Note: the PDK is modified. The flow below ran on IHP SG13G2 with a modified .lib file, in which the cells' delays, pin capacitances and power were randomly rescaled. The results are therefore not those of the original IHP SG13G2. The other PDK files (.lef, .gds, wire RC) are unchanged.

`src/rtl/uart8_pkg.sv`:
```
// Shared state type, oversampling default and mid-bit sample positions for the UART receiver.
package uart8_pkg;

  typedef enum logic [2:0] {IDLE, START, DATA, STOP, BREAK} rxState_t;

  localparam int OVERSAMPLE_DEF = 16;

  // 1-based tick positions within a bit at which the line is sampled
  localparam int MID_LO = 7;
  localparam int MID    = 8;
  localparam int MID_HI = 9;

  function automatic int divRound(input int clkRate, input int baudRate, input int ovs);
    int den;
    den = baudRate * ovs;
    return (clkRate + den / 2) / den;
  endfunction

endpackage

```
`src/rtl/uart8_baud_tick.sv`:
```
// Oversample tick generator: one-clock tick every DIV clocks, restartable from 0.
module uart8_baud_tick import uart8_pkg::*; #(
  parameter int CLOCK_RATE = 12000000,
  parameter int BAUD_RATE  = 9600,
  parameter int OVERSAMPLE = OVERSAMPLE_DEF
) (
  input  logic clk,
  input  logic reset,
  input  logic restart,
  output logic tick
);
  localparam int DIV = divRound(CLOCK_RATE, BAUD_RATE, OVERSAMPLE);
  localparam int CW  = (DIV > 1) ? $clog2(DIV) : 1;
  localparam logic [CW-1:0] LAST = CW'(DIV - 1);

  logic [CW-1:0] cnt;

  always_ff @(posedge clk or negedge reset) begin
    if (!reset)                      cnt <= '0;
    else if (restart || cnt == LAST) cnt <= '0;
    else                             cnt <= cnt + CW'(1);
  end

  assign tick = (cnt == LAST) && !restart;

endmodule

```
`src/rtl/uart8_rx16.sv`:
```
// 8N1 UART receiver with 16x oversampling and 3-sample majority vote per bit.
module uart8_rx16 import uart8_pkg::*; #(
  parameter int CLOCK_RATE = 12000000,
  parameter int BAUD_RATE  = 9600,
  parameter int OVERSAMPLE = OVERSAMPLE_DEF
) (
  input  logic       clk,
  input  logic       reset,
  input  logic       rxEn,
  input  logic       rxIn,
  output logic       rxBusy,
  output logic       rxDone,
  output logic       rxErr,
  output logic [7:0] rxOut
);
  localparam int TW = $clog2(OVERSAMPLE);
  localparam int PW = TW + 1;
  localparam logic [PW-1:0] POS_END = PW'(OVERSAMPLE);
  localparam logic [PW-1:0] POS_LO  = PW'(MID_LO);
  localparam logic [PW-1:0] POS_MID = PW'(MID);
  localparam logic [PW-1:0] POS_HI  = PW'(MID_HI);

  logic rxMeta, rxSync, rxPrev;
  logic [1:0] flushCnt;
  logic armed;

  // armed only after the synchronizer holds real line data and the line has been seen high
  always_ff @(posedge clk or negedge reset) begin
    if (!reset) begin
      rxMeta   <= 1'b1;
      rxSync   <= 1'b1;
      rxPrev   <= 1'b1;
      flushCnt <= '0;
      armed    <= 1'b0;
    end else begin
      rxMeta <= rxIn;
      rxSync <= rxMeta;
      rxPrev <= rxSync;
      if (flushCnt != 2'd2) flushCnt <= flushCnt + 2'd1;
      armed <= armed | ((flushCnt == 2'd2) && rxSync);
    end
  end

  logic tick, restart;

  uart8_baud_tick #(
    .CLOCK_RATE(CLOCK_RATE),
    .BAUD_RATE (BAUD_RATE),
    .OVERSAMPLE(OVERSAMPLE)
  ) uBaud (
    .clk    (clk),
    .reset  (reset),
    .restart(restart),
    .tick   (tick)
  );

  rxState_t      state, stateN;
  logic [TW-1:0] tickCnt, tickN;
  logic [2:0]    bitCnt, bitN;
  logic          s7, s7N, s8, s8N;
  logic [7:0]    shReg, shN, outN;
  logic          doneN, errN;
  logic [PW-1:0] pos;
  logic          at7, at8, at9, decide;

  always_ff @(posedge clk or negedge reset) begin
    if (!reset) begin
      state   <= IDLE;
      tickCnt <= '0;
      bitCnt  <= '0;
      s7      <= 1'b1;
      s8      <= 1'b1;
      shReg   <= '0;
      rxOut   <= '0;
      rxDone  <= 1'b0;
      rxErr   <= 1'b0;
    end else begin
      state   <= stateN;
      tickCnt <= tickN;
      bitCnt  <= bitN;
      s7      <= s7N;
      s8      <= s8N;
      shReg   <= shN;
      rxOut   <= outN;
      rxDone  <= doneN;
      rxErr   <= errN;
    end
  end

  // Majority early-out: if samples 7 and 8 agree the vote is settled at tick 8,
  // otherwise sample 9 breaks the tie. Either way the winning value is rxSync.
  always_comb begin
    stateN  = state;
    tickN   = tickCnt;
    bitN    = bitCnt;
    s7N     = s7;
    s8N     = s8;
    shN     = shReg;
    outN    = rxOut;
    doneN   = 1'b0;
    errN    = 1'b0;
    restart = 1'b0;

    pos    = {1'b0, tickCnt} + PW'(1);
    at7    = tick && (pos == POS_LO);
    at8    = tick && (pos == POS_MID);
    at9    = tick && (pos == POS_HI) && (s7 != s8);
    decide = (at8 && (s7 == rxSync)) || at9;

    if ((state inside {START, DATA, STOP}) && tick) begin
      tickN = (pos == POS_END) ? '0 : pos[TW-1:0];
      if (at7) s7N = rxSync;
      if (at8) s8N = rxSync;
    end

    unique case (state)
      IDLE: begin
        tickN = '0;
        bitN  = '0;
        if (rxEn && armed && rxPrev && !rxSync) begin
          stateN  = START;
          restart = 1'b1;
        end
      end
      START: if (decide) stateN = rxSync ? IDLE : DATA;
      DATA: if (decide) begin
        shN  = {rxSync, shReg[7:1]};
        bitN = bitCnt + 3'd1;
        if (bitCnt == 3'd7) stateN = STOP;
      end
      STOP: if (decide) begin
        if (rxSync) begin
          stateN = IDLE;
          outN   = shReg;
          doneN  = 1'b1;
        end else begin
          stateN = BREAK;
          errN   = 1'b1;
          tickN  = '0;
        end
      end
      BREAK: if (tick) begin
        if (!rxSync)              tickN  = '0;
        else if (pos == POS_END)  stateN = IDLE;
        else                      tickN  = pos[TW-1:0];
      end
      default: stateN = IDLE;
    endcase

    if (!rxEn) begin
      stateN = IDLE;
      tickN  = '0;
      bitN   = '0;
      shN    = shReg;
      outN   = rxOut;
      doneN  = 1'b0;
      errN   = 1'b0;
    end
  end

  assign rxBusy = (state != IDLE);

endmodule

```
`config.mk`:
```
export PLATFORM = ihp-sg13g2
export DESIGN_NAME = uart8_rx16
export DESIGN_NICKNAME = d
export VERILOG_FILES = /design/src/rtl/uart8_pkg.sv /design/src/rtl/uart8_baud_tick.sv /design/src/rtl/uart8_rx16.sv
export SDC_FILE = /design/constraint.sdc
export NUM_CORES = 1
export LEC_CHECK = 0
export BUFFER_PORTS_ARGS = -buffer_cell sg13g2_buf_2
export CELL_PAD_IN_SITES_DETAIL_PLACEMENT = 0
export CELL_PAD_IN_SITES_GLOBAL_PLACEMENT = 1
export CORE_MARGIN = 20
export CORE_UTILIZATION = 49
export DETAILED_ROUTE_END_ITERATION = 7
export LIB_FILES = /design/modified/sg13g2_stdcell_typ_1p20V_25C.lib
export PLACE_DENSITY = 0.87
export SYNTH_ARGS = -nofsm -noshare
export SYNTH_HDL_FRONTEND = slang
export SYNTH_SLANG_ARGS = --single-unit
```
`constraint.sdc`:
```
create_clock -name clk -period 1.1 [get_ports clk]
set_input_delay 0.11 -clock clk [delete_from_list [all_inputs] [get_ports clk]]
set_output_delay 0.11 -clock clk [all_outputs]
set_load 0.02 [all_outputs]
```
`ihp-sg13g2_excerpts/config.mk`:
```
# From ihp-sg13g2/config.mk (excerpt)
# A value set with ?= is a default, which the design's own settings replace.
export DONT_USE_CELLS += \
sg13g2_lgcp_1 \
sg13g2_sighold \
sg13g2_slgcp_1 \
sg13g2_dfrbp_2
export CORE_MARGIN ?= 17.5
export PLACE_DENSITY ?= 0.65
export MIN_ROUTING_LAYER    ?= Metal2
export MAX_ROUTING_LAYER    ?= Metal5
```
`ihp-sg13g2_excerpts/tech.lef`:
```
# From ihp-sg13g2/lef/sg13g2_tech.lef (excerpt)
LAYER Metal2
  TYPE ROUTING ;
  DIRECTION VERTICAL ;
  PITCH 0.48 ;
  WIDTH 0.20 ;
END Metal2
LAYER Metal3
  TYPE ROUTING ;
  DIRECTION HORIZONTAL ;
  PITCH 0.42 ;
  WIDTH 0.20 ;
END Metal3
LAYER Metal4
  TYPE ROUTING ;
  DIRECTION VERTICAL ;
  PITCH 0.48 ;
  WIDTH 0.20 ;
END Metal4
LAYER Metal5
  TYPE ROUTING ;
  DIRECTION HORIZONTAL ;
  PITCH 0.42 ;
  WIDTH 0.20 ;
END Metal5
# From ihp-sg13g2/lef/sg13g2_stdcell.lef (excerpt)
SITE CoreSite
  CLASS CORE ;
  SIZE 0.48 BY 3.78 ;
END CoreSite
```
`ihp-sg13g2_excerpts/setRC.tcl`:
```
# From ihp-sg13g2/setRC.tcl (excerpt)
# Resistance in kohm and capacitance in pF, per um of wire. Final timing uses extracted values instead.
set_layer_rc -layer Metal2 -resistance 2.53519E-03 -capacitance 1.69121E-04
set_layer_rc -layer Metal3 -resistance 1.54329E-03 -capacitance 1.82832E-04
set_layer_rc -layer Metal4 -resistance 6.31424E-04 -capacitance 1.66454E-04
set_layer_rc -layer Metal5 -resistance 6.84051E-04 -capacitance 8.57431E-05
set_wire_rc -signal -resistance 2.07259E-03 -capacitance 1.73072E-04
set_wire_rc -clock -resistance 2.48603E-03 -capacitance 1.44812E-04
```
`ihp-sg13g2_excerpts/modified/cells.lib`:
```
/* Modified .lib (not the original IHP SG13G2 values) */
/* An excerpt, not the whole library; the values are the modified ones that the flow read. It holds,
   for a selection of cell families, the type with the most instances after synthesis of run 1. Some
   cells of the worst setup path after layout of run 1 are included. Delay tables are given for some
   arcs of that path, cut to the rows and columns near its slews and loads. Where several tables fit
   an arc's edges, the slowest sets its delay; tables that set no delay on this path are left out.
   The other tables are samples, cut to their first index points. Everything else is left out. */
/* /design/modified/sg13g2_stdcell_typ_1p20V_25C.lib (modified) */
library (sg13g2_stdcell_typ_1p20V_25C) {
  delay_model : table_lookup;
  capacitive_load_unit (1,pf);
  leakage_power_unit : "1pW";
  time_unit : "1ns";
  voltage_unit : "1V";
  nom_voltage : 1.2;
  power_lut_template (POWER_7x7ds1) {
    variable_1 : input_transition_time;
    variable_2 : total_output_net_capacitance;
  }
  lu_table_template (TIMING_DELAY_7x7ds1) {
    variable_1 : input_net_transition;
    variable_2 : total_output_net_capacitance;
  }
  power_lut_template (passive_POWER_7x1ds1) {
    variable_1 : input_transition_time;
  }
  cell (sg13g2_a21oi_1) {
    area : 9.072;
    cell_leakage_power : 146.531;
    pin (Y) {
      direction : "output";
      function : "!((A1*A2)+B1)";
      max_capacitance : 0.3;
    }
    pin (A1) {
      direction : "input";
      capacitance : 0.00286322;
    }
    pin (A2) {
      direction : "input";
      capacitance : 0.00289702;
    }
    pin (B1) {
      direction : "input";
      capacitance : 0.00273438;
    }
  }
  cell (sg13g2_a221oi_1) {
    area : 14.5152;
    pin (Y) {
      direction : "output";
      function : "!((A1*A2)+(B1*B2)+C1)";
      max_capacitance : 0.3;
      timing () {
        related_pin : "A2";
        timing_sense : negative_unate;
        timing_type : combinational;
        when : "(A1 * B1 * !B2 * !C1)";
        cell_rise (TIMING_DELAY_7x7ds1) {
          index_1 ("0.0186, 0.0966");
          index_2 ("0.001, 0.0234");
          values ( \
            "0.0782899, 0.210064", \
            "0.0982661, 0.23087" \
          );
        }
      }
    }
    pin (A1) {
      direction : "input";
      capacitance : 0.00281822;
    }
    pin (A2) {
      direction : "input";
      capacitance : 0.00285235;
    }
    pin (B1) {
      direction : "input";
      capacitance : 0.0027783;
    }
    pin (B2) {
      direction : "input";
      capacitance : 0.00286956;
    }
    pin (C1) {
      direction : "input";
      capacitance : 0.0027131;
    }
  }
  cell (sg13g2_and2_1) {
    area : 9.072;
    cell_leakage_power : 275.22;
    pin (X) {
      direction : "output";
      function : "(A*B)";
      max_capacitance : 0.3;
    }
    pin (A) {
      direction : "input";
      capacitance : 0.00172894;
    }
    pin (B) {
      direction : "input";
      capacitance : 0.00172456;
    }
  }
  cell (sg13g2_and3_1) {
    area : 12.7008;
    pin (X) {
      direction : "output";
      function : "(A*B*C)";
      max_capacitance : 0.3;
      timing () {
        related_pin : "A";
        timing_sense : positive_unate;
        timing_type : combinational;
        cell_rise (TIMING_DELAY_7x7ds1) {
          index_1 ("0.0966, 0.174");
          index_2 ("0.001, 0.0234, 0.039");
          values ( \
            "0.071803, 0.116713, 0.142821", \
            "0.0854609, 0.131276, 0.157397" \
          );
        }
      }
    }
    pin (A) {
      direction : "input";
      capacitance : 0.00172429;
    }
    pin (B) {
      direction : "input";
      capacitance : 0.0017098;
    }
    pin (C) {
      direction : "input";
      capacitance : 0.00171529;
    }
  }
  cell (sg13g2_buf_1) {
    area : 7.2576;
    pin (X) {
      direction : "output";
      function : "A";
      max_capacitance : 0.3;
      timing () {
        related_pin : "A";
        timing_sense : positive_unate;
        timing_type : combinational;
        cell_fall (TIMING_DELAY_7x7ds1) {
          index_1 ("0.0186, 0.0966");
          index_2 ("0.001, 0.0234, 0.039, 0.0648");
          values ( \
            "0.031092, 0.0636557, 0.0842367, 0.118099", \
            "0.050434, 0.0838602, 0.10448, 0.13837" \
          );
        }
      }
    }
    pin (A) {
      direction : "input";
      capacitance : 0.00237656;
    }
  }
  cell (sg13g2_buf_2) {
    area : 9.072;
    cell_leakage_power : 439.339;
    pin (X) {
      direction : "output";
      function : "A";
      max_capacitance : 0.6;
    }
    pin (A) {
      direction : "input";
      capacitance : 0.00275022;
    }
  }
  cell (sg13g2_dfrbpq_1) {
    area : 48.9888;
    cell_leakage_power : 587.093;
    pin (Q) {
      direction : "output";
      function : "IQ";
      max_capacitance : 0.3;
      timing () {
        related_pin : "CLK";
        timing_sense : non_unate;
        timing_type : rising_edge;
        cell_rise (TIMING_DELAY_7x7ds1) {
          index_1 ("0.0186, 0.0966");
          index_2 ("0.0234, 0.039");
          values ( \
            "0.197185, 0.235736", \
            "0.231135, 0.269789" \
          );
        }
      }
    }
    pin (CLK) {
      direction : "input";
      capacitance : 0.00196647;
      internal_power () {
        rise_power (passive_POWER_7x1ds1) {
          index_1 ("0.0186, 0.0966, 0.174");
          values ( \
            "0.0086165, 0.00831519, 0.00833578" \
          );
        }
      }
    }
    pin (D) {
      direction : "input";
      capacitance : 0.00100793;
    }
    pin (RESET_B) {
      direction : "input";
      capacitance : 0.00361153;
    }
    ff (IQ,IQN) {
      clear : "RESET_B'";
      clocked_on : "CLK";
      next_state : "D";
    }
  }
  cell (sg13g2_inv_1) {
    area : 5.4432;
    cell_leakage_power : 117.816;
    pin (Y) {
      direction : "output";
      function : "!(A)";
      max_capacitance : 0.3;
      timing () {
        related_pin : "A";
        timing_sense : negative_unate;
        timing_type : combinational;
        cell_rise (TIMING_DELAY_7x7ds1) {
          index_1 ("0.0186, 0.0966");
          index_2 ("0.001, 0.0234, 0.039");
          values ( \
            "0.0187139, 0.0772562, 0.116605", \
            "0.0362484, 0.115915, 0.156831" \
          );
        }
      }
    }
    pin (A) {
      direction : "input";
      capacitance : 0.00278143;
    }
  }
  cell (sg13g2_mux2_1) {
    area : 18.144;
    cell_leakage_power : 573.97;
    pin (X) {
      direction : "output";
      function : "(!S*A0)+(S*A1)";
      max_capacitance : 0.3;
      timing () {
        related_pin : "S";
        timing_sense : negative_unate;
        timing_type : combinational;
        when : "(A0 * !A1)";
        cell_rise (TIMING_DELAY_7x7ds1) {
          index_1 ("0.0186, 0.0966");
          index_2 ("0.001, 0.0234, 0.039");
          values ( \
            "0.0785822, 0.125667, 0.155371", \
            "0.101227, 0.148382, 0.178096" \
          );
        }
      }
      internal_power () {
        related_pin : "S";
        rise_power (POWER_7x7ds1) {
          index_1 ("0.0186, 0.0966, 0.174");
          index_2 ("0.001, 0.0234, 0.039");
          values ( \
            "0.00680758, 0.00709303, 0.00711365", \
            "0.00673907, 0.00701005, 0.00705385", \
            "0.00671567, 0.00693355, 0.00697975" \
          );
        }
      }
    }
    pin (A0) {
      direction : "input";
      capacitance : 0.0020298;
    }
    pin (A1) {
      direction : "input";
      capacitance : 0.00210577;
    }
    pin (S) {
      direction : "input";
      capacitance : 0.00368673;
    }
  }
  cell (sg13g2_nand2_2) {
    area : 10.8864;
    pin (Y) {
      direction : "output";
      function : "!(A*B)";
      max_capacitance : 0.6;
      timing () {
        related_pin : "A";
        timing_sense : negative_unate;
        timing_type : combinational;
        cell_fall (TIMING_DELAY_7x7ds1) {
          index_1 ("0.0186, 0.0966");
          index_2 ("0.001, 0.0468");
          values ( \
            "0.0149899, 0.069383", \
            "0.0262787, 0.0917379" \
          );
        }
      }
    }
    pin (A) {
      direction : "input";
      capacitance : 0.00570345;
    }
    pin (B) {
      direction : "input";
      capacitance : 0.00582739;
    }
  }
  cell (sg13g2_nand3_1) {
    area : 9.072;
    cell_leakage_power : 153.445;
    pin (Y) {
      direction : "output";
      function : "!(A*B*C)";
      max_capacitance : 0.3;
      internal_power () {
        related_pin : "C";
        rise_power (POWER_7x7ds1) {
          index_1 ("0.0186, 0.0966");
          index_2 ("0.001, 0.0234");
          values ( \
            "0.00207225, 0.00208275", \
            "0.00188518, 0.00198874" \
          );
        }
      }
    }
    pin (A) {
      direction : "input";
      capacitance : 0.00293737;
    }
    pin (B) {
      direction : "input";
      capacitance : 0.00306968;
    }
    pin (C) {
      direction : "input";
      capacitance : 0.00303875;
    }
  }
  cell (sg13g2_nor2_1) {
    area : 7.2576;
    cell_leakage_power : 198.187;
    pin (Y) {
      direction : "output";
      function : "!(A+B)";
      max_capacitance : 0.3;
      timing () {
        related_pin : "A";
        timing_sense : negative_unate;
        timing_type : combinational;
        cell_rise (TIMING_DELAY_7x7ds1) {
          index_1 ("0.0186, 0.0966");
          index_2 ("0.001, 0.0234, 0.039");
          values ( \
            "0.04027, 0.166, 0.252188", \
            "0.0629862, 0.195878, 0.282356" \
          );
        }
      }
    }
    pin (A) {
      direction : "input";
      capacitance : 0.00209807;
    }
    pin (B) {
      direction : "input";
      capacitance : 0.00201415;
    }
  }
  cell (sg13g2_o21ai_1) {
    area : 9.072;
    cell_leakage_power : 158.3;
    pin (Y) {
      direction : "output";
      function : "!((A1+A2)*B1)";
      max_capacitance : 0.3;
      timing () {
        related_pin : "A1";
        timing_sense : negative_unate;
        timing_type : combinational;
        cell_rise (TIMING_DELAY_7x7ds1) {
          index_1 ("0.0186, 0.0966, 0.174");
          index_2 ("0.001, 0.0234, 0.039");
          values ( \
            "0.0588205, 0.196792, 0.291266", \
            "0.0839065, 0.225308, 0.320031", \
            "0.100218, 0.249713, 0.344783" \
          );
        }
      }
    }
    pin (A1) {
      direction : "input";
      capacitance : 0.00246123;
    }
    pin (A2) {
      direction : "input";
      capacitance : 0.00243864;
    }
    pin (B1) {
      direction : "input";
      capacitance : 0.00234303;
    }
  }
  cell (sg13g2_or3_1) {
    area : 12.7008;
    cell_leakage_power : 235.311;
    pin (X) {
      direction : "output";
      function : "(A+B+C)";
      max_capacitance : 0.3;
      timing () {
        related_pin : "A";
        timing_sense : positive_unate;
        timing_type : combinational;
        cell_rise (TIMING_DELAY_7x7ds1) {
          index_1 ("0.0186, 0.0966, 0.174");
          index_2 ("0.001, 0.0234, 0.039");
          values ( \
            "0.0471262, 0.0965038, 0.128412", \
            "0.0769727, 0.126638, 0.158517", \
            "0.0972645, 0.147727, 0.179579" \
          );
        }
      }
    }
    pin (A) {
      direction : "input";
      capacitance : 0.00194567;
    }
    pin (B) {
      direction : "input";
      capacitance : 0.00189572;
    }
    pin (C) {
      direction : "input";
      capacitance : 0.00180231;
    }
  }
  cell (sg13g2_xor2_1) {
    area : 14.5152;
    cell_leakage_power : 345.608;
    pin (X) {
      direction : "output";
      function : "(A^B)";
      max_capacitance : 0.3;
      timing () {
        related_pin : "A";
        timing_sense : non_unate;
        timing_type : combinational;
        cell_rise (TIMING_DELAY_7x7ds1) {
          index_1 ("0.0186, 0.0966");
          index_2 ("0.001, 0.0234");
          values ( \
            "0.0387593, 0.12584", \
            "0.0576441, 0.147686" \
          );
        }
      }
    }
    pin (A) {
      direction : "input";
      capacitance : 0.00465367;
    }
    pin (B) {
      direction : "input";
      capacitance : 0.00415984;
    }
  }
}
```
Results with the modified .lib:
Use of the excerpt's cells after synthesis of run 1
{"lib_cell": "dfrbpq_1", "count": 43, "total_area_um2": 2106.5}
{"lib_cell": "mux2_1", "count": 19, "total_area_um2": 344.7}
{"lib_cell": "nor2_1", "count": 16, "total_area_um2": 116.1}
{"lib_cell": "nand3_1", "count": 13, "total_area_um2": 117.9}
{"lib_cell": "o21ai_1", "count": 10, "total_area_um2": 90.7}
{"lib_cell": "inv_1", "count": 9, "total_area_um2": 49.0}
{"lib_cell": "a21oi_1", "count": 7, "total_area_um2": 63.5}
{"lib_cell": "xor2_1", "count": 6, "total_area_um2": 87.1}
{"lib_cell": "and2_1", "count": 6, "total_area_um2": 54.4}
{"lib_cell": "and3_1", "count": 4, "total_area_um2": 50.8}
{"lib_cell": "buf_2", "count": 4, "total_area_um2": 36.3}
{"lib_cell": "a221oi_1", "count": 3, "total_area_um2": 43.5}
{"lib_cell": "buf_1", "count": 3, "total_area_um2": 21.8}
{"lib_cell": "or3_1", "count": 2, "total_area_um2": 25.4}
{"lib_cell": "nand2_2", "count": 2, "total_area_um2": 21.8}
{"lib_cell": "other types (14)", "count": 52, "total_area_um2": 540.6}
{"lib_cell": "total", "count": 199, "total_area_um2": 3770.2}

Cell delays on the worst setup path of the routed design of run 1
Extracted parasitics: loads include the wires, and delays are computed at the effective capacitance, not at the whole load.
{"block": "layout_launch", "path_type": "register to register", "launch_clock_arrival_ns": 0.1258}
{"lib_cell": "dfrbpq_1", "arc": "CLK->Q", "edge_in_out": "rise->rise", "wire_delay_in_ns": 0.0000, "input_slew_ns": 0.0228, "fanout": 8, "load_pF": 0.0267, "arc_delay_ns": 0.2071}
{"lib_cell": "and3_1", "arc": "A->X", "edge_in_out": "rise->rise", "wire_delay_in_ns": 0.0001, "input_slew_ns": 0.1015, "fanout": 5, "load_pF": 0.0180, "arc_delay_ns": 0.1068}
{"lib_cell": "nand3_1", "arc": "B->Y", "edge_in_out": "rise->fall", "wire_delay_in_ns": 0.0001, "input_slew_ns": 0.0526, "fanout": 3, "load_pF": 0.0142, "arc_delay_ns": 0.0790}
{"lib_cell": "a221oi_1", "arc": "A2->Y", "edge_in_out": "fall->rise", "wire_delay_in_ns": 0.0002, "input_slew_ns": 0.0748, "fanout": 1, "load_pF": 0.0035, "arc_delay_ns": 0.1075}
{"lib_cell": "buf_1", "arc": "A->X", "edge_in_out": "rise->rise", "wire_delay_in_ns": 0.0000, "input_slew_ns": 0.0744, "fanout": 7, "load_pF": 0.0332, "arc_delay_ns": 0.0982}
{"lib_cell": "nand2_2", "arc": "A->Y", "edge_in_out": "rise->fall", "wire_delay_in_ns": 0.0003, "input_slew_ns": 0.0832, "fanout": 2, "load_pF": 0.0081, "arc_delay_ns": 0.0341}
{"lib_cell": "buf_1", "arc": "A->X", "edge_in_out": "fall->fall", "wire_delay_in_ns": 0.0001, "input_slew_ns": 0.0249, "fanout": 8, "load_pF": 0.0343, "arc_delay_ns": 0.0795}
{"lib_cell": "mux2_1", "arc": "S->X", "edge_in_out": "fall->rise", "wire_delay_in_ns": 0.0004, "input_slew_ns": 0.0658, "fanout": 1, "load_pF": 0.0043, "arc_delay_ns": 0.0991}
{"block": "layout_capture", "t_arrival_ns": 0.9382, "required_ns": 1.1225, "setup_slack_ns": 0.1843}

Results with the modified .lib:
==> out/summary.log, run 1 <==
qor: synth.ys_dominant_reg_cell sg13g2_dfrbpq_1
qor: global_routing.grt_first_pass_wirelength 8.66 mm
qor: setup_path.critical_path_buf_inv_count 2
qor: timing.worst_pin_slew 0.176 ns
qor: clock_tree.clock_tree.htree_level_count 3
qor: setup_path.worstPathMaxFanout 8
qor: cells_and_area.nets 237
qor: setup_path.cp-start-kind flip-flop
qor: pwr.switching_share 18.8%
qor: floorplanning.fp.coreArea 0.00726 sq mm
qor: run_status.outcome finished clean
qor: synth.yosysWarnings 1
qor: floorplanning.tap_cells 0
qor: cells_and_area.final_common_cell sg13g2_dfrbpq_1
qor: floorplanning.floorplan.die.width 128 um
qor: global_routing.antenna_violations_before_repair 0
qor: cells_and_area.finalNonFillerCells 236
qor: job.timing.max_cap.violations 0
qor: setup_path.worstPathRequired 1.12 ns
qor: setup_path.regToRegSetupSlack 0.18 ns
qor: setup_path.crit-reg2reg-launch tickCnt[0]
qor: synth.synthDominantCellAreaShare 55.9%
qor: synth.synth_area_per_cell 18.9 sq um
qor: clock_tree.post_cts.resized_instances 0
qor: floorplanning.die-height 128 um
qor: synth.part_of_the_yosys_area_used_for_sequential_elements 55.9%
qor: timing.unrepaired_setup_endpoints_after_global_routing false
qor: pwr.leakage_power 0.471 uW
qor: clock_tree.clk-insertion-delay-late 0.13 ns
qor: cells_and_area.antenna_cells 0
qor: route.antenna_left 0
qor: clock_tree.clk_pin_slew 0.02 ns
qor: floorplanning.io-pin-count 15
qor: cells_and_area.postLayoutCoreUtil 56.5%
qor: pwr.seqPwrFrac 67.5%
qor: clock_tree.ctsLongestPathBuffers 2
qor: setup_path.timing.critical_path.mode_cell sg13g2_buf_1
qor: placement.dpl_cell_area 0.00394 sq mm
qor: cells_and_area.proportion_of_layout_cells_with_a_drive_suffix_above_1 13.6%
qor: synth.synthDominantAreaCellType sg13g2_dfrbpq_1
qor: min_path.worstHoldPathType input port to flip-flop
qor: timing.final-hold-violation-count 0
qor: clock_tree.number_of_clock_sinks 43
qor: route.routed_wirelength 5.22 mm
qor: floorplanning.die_area 0.0163 sq mm
qor: timing.post-route-min-period 0.916 ns
qor: setup_path.critical_path_class flip-flop to flip-flop
qor: route.pre_antenna_drt_iters 4
qor: placement.gp_congestion 0.471
qor: timing.fin_setup_tns 0 ns
qor: pwr.share_of_power_burned_in_combinational_logic 9.5%
qor: cells_and_area.layout_common_cells sg13g2_dfrbpq_1 (43), sg13g2_buf_1 (21), sg13g2_mux2_1 (19)
qor: timing.setup_violations 0
qor: timing.finalClockSkew 0.00372 ns
qor: pwr.clockPowerShare 23.0%
qor: synth.mappedNetlistNets 203
qor: setup_path.rr_worst_depth 7
qor: min_path.startpoint_of_the_tightest_hold_check_path rxIn
qor: global_routing.overflow 0
qor: setup_path.cp_data_arrival_time 0.94 ns
qor: route.vias 1465
qor: setup_path.crit_chain and3_1 -> nand3_1 -> a221oi_1 -> buf_1 -> nand2_2 -> buf_1 -> mux2_1
qor: synth.synth_unique_cells 29
qor: clock_tree.cts_buffers 9
qor: clock_tree.clock_tree.root_cell sg13g2_buf_4
qor: synth.synth_seq_cells 43
qor: timing.hold-worst-slack 0.0586 ns
qor: route.detailedRoute.firstIterationViolations 25
qor: global_routing.grt_start_max_net_pins 9
qor: cells_and_area.post-route-cell-area 0.00411 sq mm
qor: placement.dpl.cell_count 222
qor: route.drt-vias-per-instance 6.21
qor: synth.syn-cell-area 0.00377 sq mm
qor: setup_path.critical-path-max-stage-delay 0.21 ns
qor: min_path.timing.hold.worst_path_depth 2
qor: pwr.cellInternalPower 2220 uW
qor: setup_path.cpMaxStageDelayCell sg13g2_dfrbpq_1
qor: pwr.power.net_switching 515 uW
qor: floorplanning.start_util 51.9%
qor: route.drc_errors 0
qor: timing.finalCritPeriodShare 83.2%
qor: setup_path.setup.worst_path.end_class flip-flop
qor: placement.dpl.hpwl 3.92 mm
qor: floorplanning.rows 22
qor: global_routing.gr-usage-all-layers 4.90%
qor: timing.slew_headroom 93.0%
qor: timing.max_freq 1.09 GHz
qor: setup_path.capture_point_of_the_worst_reg_to_reg_path shReg[4]
qor: pwr.power_density 665 mW/mm^2
qor: clock_tree.tritoncts done
qor: placement.numPortBuffers 14
qor: cells_and_area.syn_to_final_growth 8.95%
qor: synth.synth.area.top_cells sg13g2_dfrbpq_1 (56%), sg13g2_mux2_1 (9.1%), sg13g2_nand3_1 (3.1%)
qor: clock_tree.post_cts_hold_buffer_count 0
qor: global_routing.first_global_vias 1534
qor: setup_path.critical_path_depth 7
qor: clock_tree.cts.repair_timing.setup_buffer_count 0
qor: synth.synthesis.instances 199
qor: route.average_detailed_routed_wire_length_per_instance 22.1 um
qor: setup_path.timing.critical_path.max_delay_family simple AND/OR/NAND/NOR gates
qor: min_path.hold_path_end rxMeta
qor: timing.timing_max_transition_violations_final 0
qor: timing.fanout_violations 0
qor: pwr.vdd_ir_drop_max 4.78 mV
==> cell usage after synthesis, types with 3 or more instances <==
master           instances
sg13g2_a21oi_1           7
sg13g2_buf_2             4
sg13g2_buf_1             3
sg13g2_nor2b_1           4
sg13g2_nand2b_1          7
sg13g2_xor2_1            6
sg13g2_o21ai_1          10
sg13g2_and2_1            6
sg13g2_nor2_1           16
sg13g2_inv_1             9
sg13g2_nor3_1            8
sg13g2_nand2_1          12
sg13g2_nand3_1          13
sg13g2_a221oi_1          3
sg13g2_nand4_1           6
sg13g2_dfrbpq_1         43
sg13g2_mux2_1           19
sg13g2_and3_1            4
sg13g2_xnor2_1           3
==> power groups by stage <==
stage | clock network, uW | registers, uW | logic (uW)
after floorplan | 0 | 1830 | 185
after global placement | 0 | 1850 | 256
after detailed placement | 0 | 1850 | 263
after CTS | 648 | 1840 | 264
after global routing | 712 | 1860 | 301
final | 630 | 1840 | 259
==> sequential cells by signal, indices dropped and copies added (netlist names) <==
signal / count
armed: 1
bitCnt: 3
flushCnt: 2
rxDone: 1
rxErr: 1
rxMeta: 1
rxOut: 8
rxPrev: 1
rxSync: 1
s7: 1
s8: 1
shReg: 8
state: 3
tickCnt: 4
uBaud.cnt: 7
==> worst max-delay path by stage <==
stage                       from         end  slack [ns]
global placement    uBaud.cnt[4]  tickCnt[3]        0.20
detailed placement    tickCnt[0]    shReg[4]        0.20
CTS                   tickCnt[0]    shReg[4]        0.19
floorplan             tickCnt[0]   bitCnt[0]        0.30
global route          tickCnt[0]    shReg[4]        0.10
finish                tickCnt[0]    shReg[4]        0.18
==> cell families (layout without fill, tap and decap cells) <==
family | count (synthesis) | count (layout) | share of synthesized area (%)
AOI/OAI and AO/OA | 23 | 23 | 6.16
and+or+nand+nor | 88 | 88 | 21.9
muxes | 19 | 19 | 9.14
DFF | 43 | 43 | 55.9
buffers and inverters | 17 | 54 | 3.46
xor gates and xnor gates | 9 | 9 | 3.46
==> final cells by class <==
| type | count | area (sq um) |
|---|---|---|
| timing repair buffer | 31 | 252 |
| clock buffer | 14 | 167 |
| multi-input combinational | 139 | 1530 |
| inverter | 9 | 49.0 |
| sequential | 43 | 2110 |
| fill | 396 | 3160 |
==> per-stage QoR <==
stage | total power [uW] | setup slack [ns]
floorplan | 2020 | 0.305
global placement | 2110 | 0.196
detailed placement | 2120 | 0.200
CTS | 2760 | 0.185
global route | 2870 | 0.102
finish | 2730 | 0.184
==> per-layer routing <==
metal / part of all wire [%] / routed length, um / global-route usage, %
Metal2: 53 / 2760 / 12.4
Metal4: 1.4 / 73 / 0
Metal5: 0 / 0 / 0
Metal3: 46 / 2390 / 7.77
(Power assumes the default switching activity.)
==> run 2, diff against run 1 <==
==> constraint.sdc (replaced) <==
create_clock -name clk -period 0.95 [get_ports clk]
set_input_delay 0.095 -clock clk [delete_from_list [all_inputs] [get_ports clk]]
set_output_delay 0.095 -clock clk [all_outputs]
set_load 0.02 [all_outputs]
Results with the modified .lib:
==> out/summary.log, run 2 (synthesis gave the netlist of run 1 again) <==
qor: run_status.outcome finished clean
qor: floorplanning.fp.coreArea 0.00726 sq mm [unchanged]
qor: global_routing.gr-usage-all-layers 5.04% [+0.14 points]
qor: placement.dpl.hpwl 4.22 mm [+7.7%]
qor: clock_tree.ctsLongestPathBuffers 2 [unchanged]
qor: clock_tree.clk_pin_slew 0.02 ns [about the same]
qor: floorplanning.start_util 51.9% [unchanged]
qor: placement.dpl_cell_area 0.00399 sq mm [+1.3%]
qor: clock_tree.clk-insertion-delay-late 0.13 ns [about the same]
qor: cells_and_area.postLayoutCoreUtil 57.3% [+0.80 points]
qor: floorplanning.io-pin-count 15 [unchanged]
qor: route.pre_antenna_drt_iters 4 [unchanged]
qor: cells_and_area.reg.largest.list rxOut (8), shReg (8), uBaud.cnt (7)
qor: cells_and_area.antenna_cells 0 [unchanged]
qor: setup_path.setup.worst_path.end_class flip-flop
qor: timing.worst_pin_slew 0.178 ns [+0.00220 ns]
qor: route.vias 1473 [+0.55%]
qor: clock_tree.post_cts.resized_instances 0 [unchanged]
qor: timing.timing_max_transition_violations_final 0 [unchanged]
qor: setup_path.critical_path_class flip-flop to flip-flop
qor: clock_tree.tritoncts done
qor: global_routing.grt_first_pass_wirelength 9.04 mm [+4.4%]
qor: pwr.leakage_power 0.463 uW [-1.7%]
qor: route.drc_errors 0 [unchanged]
qor: timing.unrepaired_setup_endpoints_after_global_routing false
qor: floorplanning.rows 22 [unchanged]
qor: timing.max_freq 1.13 GHz [+3.7%]
qor: cells_and_area.num-fill-cells 396 [unchanged]
qor: setup_path.crit-reg2reg-launch uBaud.cnt[6]
qor: cells_and_area.syn_to_final_growth 10.5%
qor: timing.final-hold-violation-count 0 [unchanged]
qor: setup_path.worstPathMaxFanout 8 [unchanged]
qor: clock_tree.clock_tree.root_cell sg13g2_buf_4
qor: placement.gp_congestion 0.471 [about the same]
qor: timing.fin_setup_tns 0 ns [unchanged]
qor: floorplanning.floorplan.die.width 128 um [unchanged]
qor: clock_tree.number_of_clock_sinks 43 [unchanged]
qor: cells_and_area.post-route-cell-area 0.00417 sq mm [+1.4%]
qor: pwr.vdd_ir_drop_max 3.45 mV [-28%]
qor: timing.fanout_violations 0 [unchanged]
qor: min_path.worstHoldPathType input port to flip-flop
qor: cells_and_area.layout_common_cells sg13g2_dfrbpq_1 (43), sg13g2_buf_1 (29), sg13g2_mux2_1 (19)
qor: clock_tree.clock_tree.htree_level_count 3 [unchanged]
qor: placement.numPortBuffers 14 [unchanged]
qor: floorplanning.tap_cells 0 [unchanged]
qor: route.routed_wirelength 5.49 mm [+5.1%]
qor: route.antenna_left 0 [unchanged]
qor: global_routing.overflow 0 [unchanged]
qor: timing.slew_headroom 92.9% [about the same]
qor: route.drt-vias-per-instance 6.04 [-2.8%]
qor: job.timing.max_cap.violations 0 [unchanged]
qor: floorplanning.die-height 128 um [unchanged]
qor: global_routing.antenna_violations_before_repair 0 [unchanged]
qor: cells_and_area.proportion_of_layout_cells_with_a_drive_suffix_above_1 13.1% [-0.44 points]
qor: min_path.startpoint_of_the_tightest_hold_check_path rxIn
qor: setup_path.worstPathRequired 0.97 ns [-0.15 ns]
qor: route.detailedRoute.firstIterationViolations 48 [+92%]
qor: route.average_detailed_routed_wire_length_per_instance 22.5 um [+1.6%]
qor: setup_path.cp-startpoint uBaud.cnt[6]
qor: setup_path.cp_data_arrival_time 0.90 ns [-0.04 ns]
qor: timing.setup_violations 0 [unchanged]
qor: timing.finalCritPeriodShare 92.9% [+9.7 points]
qor: cells_and_area.final_common_cell sg13g2_dfrbpq_1
qor: cells_and_area.nets 245 [+3.4%]
qor: global_routing.grt_start_max_net_pins 9 [unchanged]
qor: setup_path.cp-start-kind flip-flop
qor: pwr.power_density 762 mW/mm^2 [+15%]
qor: timing.finalClockSkew 0.00578 ns [+0.00206 ns]
qor: timing.post-route-min-period 0.883 ns [-0.0329 ns]
qor: global_routing.first_global_vias 1561 [+1.8%]
qor: timing.hold-worst-slack 0.0501 ns [-0.00851 ns]
qor: clock_tree.cts_buffers 9 [unchanged]
qor: floorplanning.die_area 0.0163 sq mm [unchanged]
run 2: final timing paths:
kind / depth (start not counted) / slack (ns) / endpoint
max: 6 / 0.07 / s8
max reg2reg: 6 / 0.07 / s8
min in group asynchronous: 1 / 0.13 / tickCnt[1]
min reg2reg: 0 / 0.17 / rxSync
min: 2 / 0.05 / rxMeta
max in group asynchronous: 3 / 0.57 / uBaud.cnt[5]
run 2: power by group:
part	switching, uW	internal [uW]
Clock	343	383
Sequential	82.3	2050
Combinational	179	136
Total	605	2570
run 2: critical path, stage by stage (launching register included):
cell             delay [ns]
sg13g2_dfrbpq_1        0.16
sg13g2_nor2b_2         0.11
sg13g2_nand3_1         0.09
sg13g2_buf_1           0.09
sg13g2_nor3_2          0.14
sg13g2_and3_1          0.09
sg13g2_mux2_1          0.10
run 2: what timing repair did:
item	in CTS	in global routing
setup buffers	0	1
endpoints found under the setup margin	0	2
hold buffers	0	0
run 2: cell type report:
| class | instances | area, sq um | area share (%) |
|---|---|---|---|
| Sequential cell | 43 | 2110 | 50.6 |
| Clock buffer | 14 | 167 | 4.01 |
| Inverter | 9 | 49.0 | 1.18 |
| Timing Repair Buffer | 39 | 310 | 7.45 |
| Multi-Input combinational cell | 139 | 1530 | 36.8 |
run 2: metrics by stage:
| step | cells | setup WS, ns | power (uW) |
|---|---|---|---|
| 2_1_floorplan | 199 | 0.155 | 2330 |
| 3_3_place_gp | 229 | 0.0759 | 2440 |
| 3_5_place_dp | 229 | 0.0609 | 2460 |
| 4_1_cts | 243 | 0.0539 | 3210 |
| 5_1_grt | 244 | 0.00158 | 3330 |
| 6_report | 244 | 0.0672 | 3170 |
run 2: layer usage:
metal	track usage, %	vias to the layer above	wire [um]
Metal5	0	-	0
Metal4	0	0	36
Metal3	8.24	12	2450
Metal2	12.4	645	3000
Metal1	-	816	-
